## config.mk

```make
export PLATFORM = asap7
export DESIGN_NAME = mac_lanes
export DESIGN_NICKNAME = d
export VERILOG_FILES = /design/src/rtl/mac_lanes_pkg.sv /design/src/rtl/mac_lane.sv /design/src/rtl/mac_lanes.sv
export SDC_FILE = /design/constraint.sdc
export NUM_CORES = 1
export LEC_CHECK = 0
export BUFFER_PORTS_ARGS = -buffer_cell BUFx2_ASAP7_75t_R
export CORE_ASPECT_RATIO = 1.75
export CORE_MARGIN = 1
export CORE_UTILIZATION = 62
export CORNER = TC
export DETAILED_ROUTE_END_ITERATION = 6
export MAX_ROUTING_LAYER = M5
export PLACE_DENSITY = 0.88
export SLEW_MARGIN = 30
export SYNTH_ARGS = -nofsm -noshare
export SYNTH_HDL_FRONTEND = slang
export SYNTH_HIERARCHICAL = 1
export SYNTH_MINIMUM_KEEP_SIZE = 0
export SYNTH_SLANG_ARGS = --single-unit
export TNS_END_PERCENT = 50
```

## constraint.sdc

```tcl
# times in ps, capacitances in fF
create_clock -name clk -period 1000 [get_ports clk]
set_input_delay 200 -clock clk [delete_from_list [all_inputs] [get_ports clk]]
set_output_delay 200 -clock clk [all_outputs]
set_load 10 [all_outputs]
```

## src/rtl/mac_lanes_pkg.sv

```systemverilog
// Shared mode codes, accumulate FSM encoding and result reduction for mac_lanes.
// MAC_SATURATE_EN selects clamping; the default build wraps.
package mac_lanes_pkg;

    localparam logic [1:0] MODE_MULT_ADD = 2'b00;
    localparam logic [1:0] MODE_ADD      = 2'b01;
    localparam logic [1:0] MODE_ACCUM    = 2'b10;
    localparam logic [1:0] MODE_MULT     = 2'b11;

    typedef enum logic {
        ST_IDLE = 1'b0,
        ST_RUN  = 1'b1
    } acc_state_e;

`ifdef MAC_SATURATE_EN
    localparam bit SAT_EN = 1'b1;
`else
    localparam bit SAT_EN = 1'b0;
`endif

    // Caller truncates the result to w bits; without clamping that truncation is the wrap.
    function automatic logic signed [63:0] reduce(input logic signed [63:0] sum,
                                                  input int unsigned w,
                                                  output logic sat);
        logic signed [63:0] hi;
        logic signed [63:0] lo;
        hi     = (64'sd1 <<< (w - 1)) - 64'sd1;
        lo     = -(64'sd1 <<< (w - 1));
        sat    = 1'b0;
        reduce = sum;
        if (SAT_EN && (sum > hi)) begin
            reduce = hi;
            sat    = 1'b1;
        end else if (SAT_EN && (sum < lo)) begin
            reduce = lo;
            sat    = 1'b1;
        end
    endfunction

endpackage

```

## src/rtl/mac_lane.sv

```systemverilog
// One lane: S1 product/addend registers, S2 result, accumulator and sticky sat flag.
// Latency 2 cycles; S1 advances on s1_en_i, S2 on s2_en_i, both held by the parent on stall.
// Saturation behaviour follows MAC_SATURATE_EN via mac_lanes_pkg::reduce.
module mac_lane
    import mac_lanes_pkg::*;
#(
    parameter int WIDTH_A   = 8,
    parameter int WIDTH_B   = 8,
    parameter int OUT_WIDTH = WIDTH_A + WIDTH_B
) (
    input  logic                        clk,
    input  logic                        rst,
    input  logic                        clear_i,
    input  logic                        s1_en_i,
    input  logic                        s2_en_i,
    input  logic [1:0]                  s2_mode_i,
    input  logic                        s2_last_i,
    input  logic signed [WIDTH_A-1:0]   a_i,
    input  logic signed [WIDTH_B-1:0]   b_i,
    input  logic signed [OUT_WIDTH-1:0] c_i,
    input  logic signed [OUT_WIDTH-1:0] d_i,
    output logic signed [OUT_WIDTH-1:0] data_o,
    output logic                        sat_o
);

    localparam int PW = WIDTH_A + WIDTH_B;
    localparam int SW = OUT_WIDTH + 1;

    logic signed [PW-1:0]        prod_q;
    logic signed [OUT_WIDTH-1:0] c_q, d_q, acc_q, data_q;
    logic                        acc_sat_q, sat_q;
    logic signed [SW-1:0]        p_ext, sum;
    logic signed [OUT_WIDTH-1:0] res;
    logic                        sat_now;

    always_ff @(posedge clk or posedge rst) begin
        if (rst) begin
            prod_q <= '0;
            c_q    <= '0;
            d_q    <= '0;
        end else if (clear_i) begin
            prod_q <= '0;
            c_q    <= '0;
            d_q    <= '0;
        end else if (s1_en_i) begin
            prod_q <= PW'(a_i) * PW'(b_i);
            c_q    <= c_i;
            d_q    <= d_i;
        end
    end

    always_comb begin
        sat_now = 1'b0;
        p_ext   = SW'(prod_q);
        case (s2_mode_i)
            MODE_MULT_ADD: sum = SW'(c_q) + p_ext;
            MODE_ADD:      sum = SW'(c_q) + SW'(d_q);
            MODE_ACCUM:    sum = SW'(acc_q) + p_ext;
            default:       sum = p_ext;
        endcase
        res = OUT_WIDTH'(reduce(64'(sum), OUT_WIDTH, sat_now));
    end

    always_ff @(posedge clk or posedge rst) begin
        if (rst) begin
            acc_q     <= '0;
            acc_sat_q <= 1'b0;
            data_q    <= '0;
            sat_q     <= 1'b0;
        end else if (clear_i) begin
            acc_q     <= '0;
            acc_sat_q <= 1'b0;
            data_q    <= '0;
            sat_q     <= 1'b0;
        end else if (s2_en_i) begin
            if (s2_mode_i == MODE_ACCUM) begin
                // Run closes: publish the total, then start the next run from zero.
                if (s2_last_i) begin
                    data_q    <= res;
                    sat_q     <= acc_sat_q | sat_now;
                    acc_q     <= '0;
                    acc_sat_q <= 1'b0;
                end else begin
                    acc_q     <= res;
                    acc_sat_q <= acc_sat_q | sat_now;
                end
            end else begin
                data_q <= res;
                sat_q  <= sat_now;
            end
        end
    end

    assign data_o = data_q;
    assign sat_o  = sat_q;

endmodule

```

## src/rtl/mac_lanes.sv

```systemverilog
// Multi-lane multiply/add/accumulate with valid/ready handshake and run-length ACCUM.
// Latency 2 cycles, 1 beat/cycle; whole pipeline holds while out_valid && !out_ready.
// Optional clamping datapath enabled by MAC_SATURATE_EN.
module mac_lanes
    import mac_lanes_pkg::*;
#(
    parameter int LANES     = 2,
    parameter int WIDTH_A   = 8,
    parameter int WIDTH_B   = 8,
    parameter int OUT_WIDTH = WIDTH_A + WIDTH_B,
    parameter int LEN_WIDTH = 8
) (
    input  logic                         clk,
    input  logic                         rst,
    input  logic                         clear,
    input  logic [1:0]                   mode,
    input  logic [LEN_WIDTH-1:0]         acc_len,
    input  logic                         in_valid,
    output logic                         in_ready,
    input  logic [LANES*WIDTH_A-1:0]     data_in_a,
    input  logic [LANES*WIDTH_B-1:0]     data_in_b,
    input  logic [LANES*OUT_WIDTH-1:0]   add_data_in_a,
    input  logic [LANES*OUT_WIDTH-1:0]   add_data_in_b,
    output logic                         out_valid,
    input  logic                         out_ready,
    output logic [LANES*OUT_WIDTH-1:0]   data_out,
    output logic                         out_last,
    output logic [LANES-1:0]             out_sat
);

    acc_state_e           state_q, state_d;
    logic [LEN_WIDTH-1:0] cnt_q, cnt_d;
    logic                 s1_vld_q, s1_last_q, out_valid_q, out_last_q;
    logic [1:0]           s1_mode_q, eff_mode;
    logic                 adv, accept, beat_last;

    assign adv      = !out_valid_q || out_ready;
    assign in_ready = adv && !clear && !rst;
    assign accept   = in_valid && in_ready;
    assign eff_mode = (state_q == ST_RUN) ? MODE_ACCUM : mode;

    always_comb begin
        state_d   = state_q;
        cnt_d     = cnt_q;
        beat_last = 1'b1;
        if (accept) begin
            case (state_q)
                ST_IDLE: begin
                    if (mode == MODE_ACCUM) begin
                        cnt_d = LEN_WIDTH'(1);
                        if (acc_len > LEN_WIDTH'(1)) begin
                            beat_last = 1'b0;
                            state_d   = ST_RUN;
                        end
                    end
                end
                ST_RUN: begin
                    cnt_d = cnt_q + LEN_WIDTH'(1);
                    // >= rather than == so a shortened acc_len mid-run still terminates.
                    if (((LEN_WIDTH+1)'(cnt_q) + (LEN_WIDTH+1)'(1)) >= (LEN_WIDTH+1)'(acc_len))
                        state_d = ST_IDLE;
                    else
                        beat_last = 1'b0;
                end
                default: state_d = ST_IDLE;
            endcase
        end
    end

    always_ff @(posedge clk or posedge rst) begin
        if (rst) begin
            state_q     <= ST_IDLE;
            cnt_q       <= '0;
            s1_vld_q    <= 1'b0;
            s1_mode_q   <= MODE_MULT_ADD;
            s1_last_q   <= 1'b0;
            out_valid_q <= 1'b0;
            out_last_q  <= 1'b0;
        end else if (clear) begin
            state_q     <= ST_IDLE;
            cnt_q       <= '0;
            s1_vld_q    <= 1'b0;
            s1_mode_q   <= MODE_MULT_ADD;
            s1_last_q   <= 1'b0;
            out_valid_q <= 1'b0;
            out_last_q  <= 1'b0;
        end else begin
            state_q <= state_d;
            cnt_q   <= cnt_d;
            if (adv) begin
                s1_vld_q    <= accept;
                s1_mode_q   <= eff_mode;
                s1_last_q   <= beat_last;
                out_valid_q <= s1_vld_q && ((s1_mode_q != MODE_ACCUM) || s1_last_q);
                out_last_q  <= s1_last_q;
            end
        end
    end

    assign out_valid = out_valid_q;
    assign out_last  = out_last_q;

    for (genvar i = 0; i < LANES; i++) begin : g_lane
        mac_lane #(
            .WIDTH_A   (WIDTH_A),
            .WIDTH_B   (WIDTH_B),
            .OUT_WIDTH (OUT_WIDTH)
        ) u_lane (
            .clk       (clk),
            .rst       (rst),
            .clear_i   (clear),
            .s1_en_i   (adv),
            .s2_en_i   (adv && s1_vld_q),
            .s2_mode_i (s1_mode_q),
            .s2_last_i (s1_last_q),
            .a_i       (data_in_a[i*WIDTH_A +: WIDTH_A]),
            .b_i       (data_in_b[i*WIDTH_B +: WIDTH_B]),
            .c_i       (add_data_in_a[i*OUT_WIDTH +: OUT_WIDTH]),
            .d_i       (add_data_in_b[i*OUT_WIDTH +: OUT_WIDTH]),
            .data_o    (data_out[i*OUT_WIDTH +: OUT_WIDTH]),
            .sat_o     (out_sat[i])
        );
    end

endmodule
```

Word level (Yosys, flattened, before mapping)
Index checks and enable logic that the tools add are counted.

storage, ports and cells
  register bits after elaboration = 177

operators by class
  equal/unequal tests = 6
  magnitude comparators = 2
  reduce and logical (&&, ||, !) cells = 20
  add/subtract/negate cells = 8
  multiplexer cells = 64
  bitwise operators = 1
  multipliers = 2

operator list
  operator                                                       count
  two-way mux 16 bit                                             28
  adder 16 bit                                                   6
  case mux 16 bit (3 select lines)                               2
  multiplier 8 x 8 -> 16 bit                                     2
  two-way mux 1 bit                                              25
  two-way mux 8 bit                                              3
  case mux 8 bit (2 select lines)                                1
  nonzero test 2 bit                                             5
  adder 8 x 1 -> 9 bit, second input constant                    1
  greater-or-equal comparator 9 x 8 -> 1 bit                     1
  adder 8 x 1 -> 8 bit, second input constant                    1
  greater-than comparator 8 x 1 -> 1 bit, second input constant  1
  two-way mux 2 bit                                              3
  != test 3 bit, second input constant                           2
  AND reduction 2 bit                                            3
  logical AND 1 bit                                              5
  equality test 2 bit, second input constant                     2
  case mux 1 bit (2 select lines)                                2
  logical NOT 1 bit                                              3
  AND reduction 3 bit                                            1
  equality test 2 x 1 -> 1 bit, second input constant            1
  logical NOT 2 bit                                              1
  logical OR 1 bit                                               2
  != test 2 bit, second input constant                           1
  NOT 1 bit                                                      1

Depth between registers and ports, before layout
  depth in word-level cells = 8
  gate-level depth with buffers = 21

Hierarchy
The synthesis kept the hierarchy.

modules (own cells, without submodules)
  module                       area each (um^2)  cells an instance  times used
  mac_lane (g_lane[0].u_lane)  116.348           892                1
  mac_lane (g_lane[1].u_lane)  116.013           892                1
  mac_lanes                    15.688            122                1

Worst setup path before layout
No wires, ideal clock.

  path type = in2reg
  from = input data_in_b[9]
  to = register g_lane[1].u_lane.prod_q[15]
  stages = 21
  arrival = 851.9 ps
  path slack = 139.6 ps
  data required time = 991.5 ps
  path through = BUFx2 -> BUFx2 -> NAND2x1 -> XNOR2x2 -> FAx1 -> XOR2x2 -> FAx1 -> OR2x2 -> FAx1 -> INVx1 -> FAx1 -> INVx1 -> MAJx2 -> MAJx2 -> MAJx2 -> MAJx2 -> MAJx2 -> MAJx2 -> MAJx2 -> OA21x2 -> AO21x1

between the ends
  word-level cells in the longest chain between the ends = 3

ends and longest elaborated chain
  element                     line             text
  start: declaration          mac_lanes.sv:21  input logic [LANES*WIDTH_B-1:0] data_in_b,
  multiplier 8 x 8 -> 16 bit  mac_lane.sv:46   prod_q <= PW'(a_i) * PW'(b_i);
  two-way mux 16 bit          mac_lane.sv:45   end else if (s1_en_i) begin
  two-way mux 16 bit          mac_lane.sv:41   end else if (clear_i) begin
  end signal: assignment      mac_lane.sv:46
  end: declaration            mac_lane.sv:29   logic signed [PW-1:0] prod_q;

Every way passes these cells. The select of a mux whose other input is x is not followed.
A chain may end at the register's enable or synchronous reset.

Worst setup path in the final report
  from = input data_in_b[0]
  to = register g_lane[0].u_lane.prod_q[15]

between the ends
  word-level cells in the longest chain between the ends = 3

ends and longest elaborated chain
  element                     line
  multiplier 8 x 8 -> 16 bit  mac_lane.sv:46
  two-way mux 16 bit          mac_lane.sv:45
  two-way mux 16 bit          mac_lane.sv:41
  end signal: assignment      mac_lane.sv:46
  end: declaration            mac_lane.sv:29

Every way passes these cells. The select of a mux whose other input is x is not followed.

==> results.py <==
metrics = {
    "global_routing": {
        "first_global_vias": 17100,
        "grt_start_max_net_pins": 67,
        "grt_use_total_pct": 17.3,
        "grt_pass1_wl_um": 8450,
        "grt_overflow": 0,
    },
    "layout": {
        "final_cells": 2329,
        "final_area_um2": 271,
        "drive_gt1_share_pct": 39.3,
        "final_util_pct": 68.7,
        "final_common_cell": "INVx1",
        "nets": 2344,
        "areaGrowthSynthToFinish_pct": 9.23,
        "most-common-layout-cells": "INVx1 (237), DFFASRHQNx1 (175), TIEHIx1 (175)",
        "n_antenna_cell": 0,
    },
    "synthesis": {
        "synth_area_leader_cell": "DFFASRHQNx1",
        "synthTopCellsByArea": "DFFASRHQNx1 (27%), FAx1 (9.1%), XNOR2x2 (7.2%)",
        "ys_types": 46,
        "yosys_warnings": 34,
        "synthCells": 1906,
        "syn_area_um2": 248,
        "synth_top_area_share_pct": 26.7,
        "ys_ff_latch": 175,
        "yosysSeqAreaShare_pct": 26.7,
        "synthFlopType": "DFFASRHQNx1",
        "synthArstFlopShare_pct": 100,
        "syn_area_per_cell_um2": 0.130,
    },
    "setup_path": {
        "required_ps": 1066,
        "critical_path_arrival_ps": 897,
        "critPathCaptureType": "register",
        "path_class": "in -> reg",
        "r2r_cells": 16,
        "r2r_end": "g_lane[0].u_lane/data_o[15]",
        "regToRegStartpoint": "s1_mode_q[1]",
        "cp-start-kind": "input pin",
        "critPathMaxStageDelay_ps": 72,
        "slowest_stage": "FAx1",
        "rrSetupSlack_ps": 322,
        "cp_cell_sequence": "BUFx2 > AND2x2 > XNOR2x2 > FAx1 > XOR2x2 > FAx1 > OR2x2 > FAx1 > INVx1 > FAx1 > INVx1 > MAJx2 > MAJx2 > MAJx2 > MAJx2 > MAJx2 > MAJx2 > MAJx2 > OA21x2 > AO21x1",
        "crit_fanout": 17,
        "cpMostUsedCell": "MAJx2",
    },
    "sta": {
        "slew_headroom_pct": 34.3,
        "max_slew.worst_pin.slew_ps": 210,
        "timing.hold.ws_ps": 57.1,
        "final.min_clock_period_ps": 831,
        "final.period_utilization_pct": 83.1,
        "hold_viol": 0,
        "final.setup.worst_slack_ps": 169,
        "tns_ps": 0,
        "finalSetupViolCount": 0,
        "timing.fmax_mhz": 1200,
        "fin_skew_ps": 10.3,
        "drv_slew": 0,
        "rsz0062_at_grt": "no",
    },
    "floorplanning": {
        "rows": 97,
        "fp.coreArea_um2": 395,
        "dieHeight_um": 28.5,
        "initial_core_util_pct": 62.9,
        "io_pins": 148,
        "die_w_um": 17.1,
        "dieArea_um2": 487,
    },
    "status": {
        "run_status": "finished clean",
    },
    "routing": {
        "wl_m4_um": 474,
        "wl_m3_um": 3130,
        "routed_via_density": 7.63,
        "routed_wirelength_um": 5300,
        "vias": 17800,
        "drt-m2-wl_um": 1470,
        "wl_per_cell_um": 2.27,
        "dr.max_layer_used": "M5",
        "drt_pass1_iterations": 5,
        "drc_errors": 0,
        "ant_nets": 0,
        "drtIter0Drc": 398,
    },
    "cts": {
        "htree_levels": 4,
        "cts-root-buf": "BUFx8",
        "cts-buffers-inserted": 17,
        "clockBufferDepth": 2,
        "cts_hold_buffers": 0,
        "cts_resized": 0,
        "clock_latency_ps": 84,
        "tritoncts": "built",
        "clock-sinks": 175,
        "clkTransAtPathRegs_ps": 14,
        "cts_setup_buffers": 0,
    },
    "place": {
        "place_inst": 2297,
        "io_buffers": 145,
        "place_congestion": 0.703,
        "dp_slack_ps": 102,
        "hpwl_um": 4200,
        "place_area_um2": 264,
    },
    "power": {
        "p_leak_nw": 191,
        "powerDensity_mw_per_mm2": 3930,
        "ir_drop_uv": 2530,
        "finalPower_mw": 1.06,
    },
    "hold_path": {
        "worstHoldStart": "g_lane[1].u_lane/acc_q[13]",
        "hold_path.class": "reg -> reg",
        "hold_path_end": "g_lane[1].u_lane/acc_q[13]",
        "hold_depth": 1,
    },
    "flow_run": {
        "cap_violations": 0,
    },
}
## how the worst max path moves through the flow
stage / from / endpoint / slack (ps) / depth (start not counted)
floorplan: data_in_b[9] / g_lane[1].u_lane/prod_q[15] / 140 / 21
detailed placement: data_in_b[0] / g_lane[0].u_lane/prod_q[15] / 102 / 20
CTS: data_in_b[0] / g_lane[0].u_lane/prod_q[15] / 177 / 20
finish: data_in_b[0] / g_lane[0].u_lane/prod_q[15] / 169 / 20
global placement: data_in_b[3] / g_lane[0].u_lane/prod_q[15] / 115 / 20
global route: data_in_b[0] / g_lane[0].u_lane/prod_q[15] / 152 / 20
## registers in the layout, summed over array words and instances (netlist names)
signal	flops
cnt_q	8
g_lane.u_lane/acc_q	32
g_lane.u_lane/c_q	32
g_lane.u_lane/d_q	32
g_lane.u_lane/data_o	32
g_lane.u_lane/prod_q	32
out_last	1
out_valid	1
s1_last_q	1
s1_mode_q	2
s1_vld_q	1
state_q	1
## worst max-delay path: cells and delay by family
family,cells,cell delay [ps]
compound gates,2,47
xor+xnor,2,89
fa+ha+maj,11,405
buf+inv,3,82
simple gates,2,69
## kinds of logic after synthesis
group / after synthesis / synth area share [%]
adder cells (fa/ha/maj): 176 / 12.6
AO/OA/AOI/OAI: 447 / 21.1
AND/OR/NAND/NOR: 549 / 19.9
XOR/XNOR: 171 / 11.1
buffers and inverters: 383 / 8.56
flip-flops: 175 / 26.7
other: 5 / 0.0882
## final cells by class
type	count	area, um2
clock buffer	23	6.31
clock inverter	9	1.09
fill	1881	124
inverter	250	11.2
multi-input combinational	1343	160
sequential	175	66.3
tap	194	5.66
tie	177	7.74
timing repair buffer	158	12.3
## cell usage after synthesis (50+ instances only)
cell type	count
INVx1	243
DFFASRHQNx1	175
NAND2x1	151
AND2x2	146
OA211x2	125
BUFx2	117
XNOR2x2	112
FAx1	111
AO21x1	93
MAJx2	65
OA21x2	65
XOR2x2	57
AND3x1	52
OR3x1	50
## report_power, final
| group | switching [mW] | total (mW) | internal, mW |
|---|---|---|---|
| logic | 0.290 | 0.612 | 0.322 |
| registers | 0.0419 | 0.223 | 0.181 |
| clock network | 0.0925 | 0.230 | 0.137 |
| total | 0.424 | 1.06 | 0.640 |
## per-layer routing
layer / vias up / track usage [%]
M5: 0 / 4.08
M7: - / -
M6: 0 / -
M1: 6369 / -
M3: 1219 / 32.6
M2: 10000 / 24.9
M4: 160 / 2.03
Note: power is estimated with default switching activity, not from simulation.
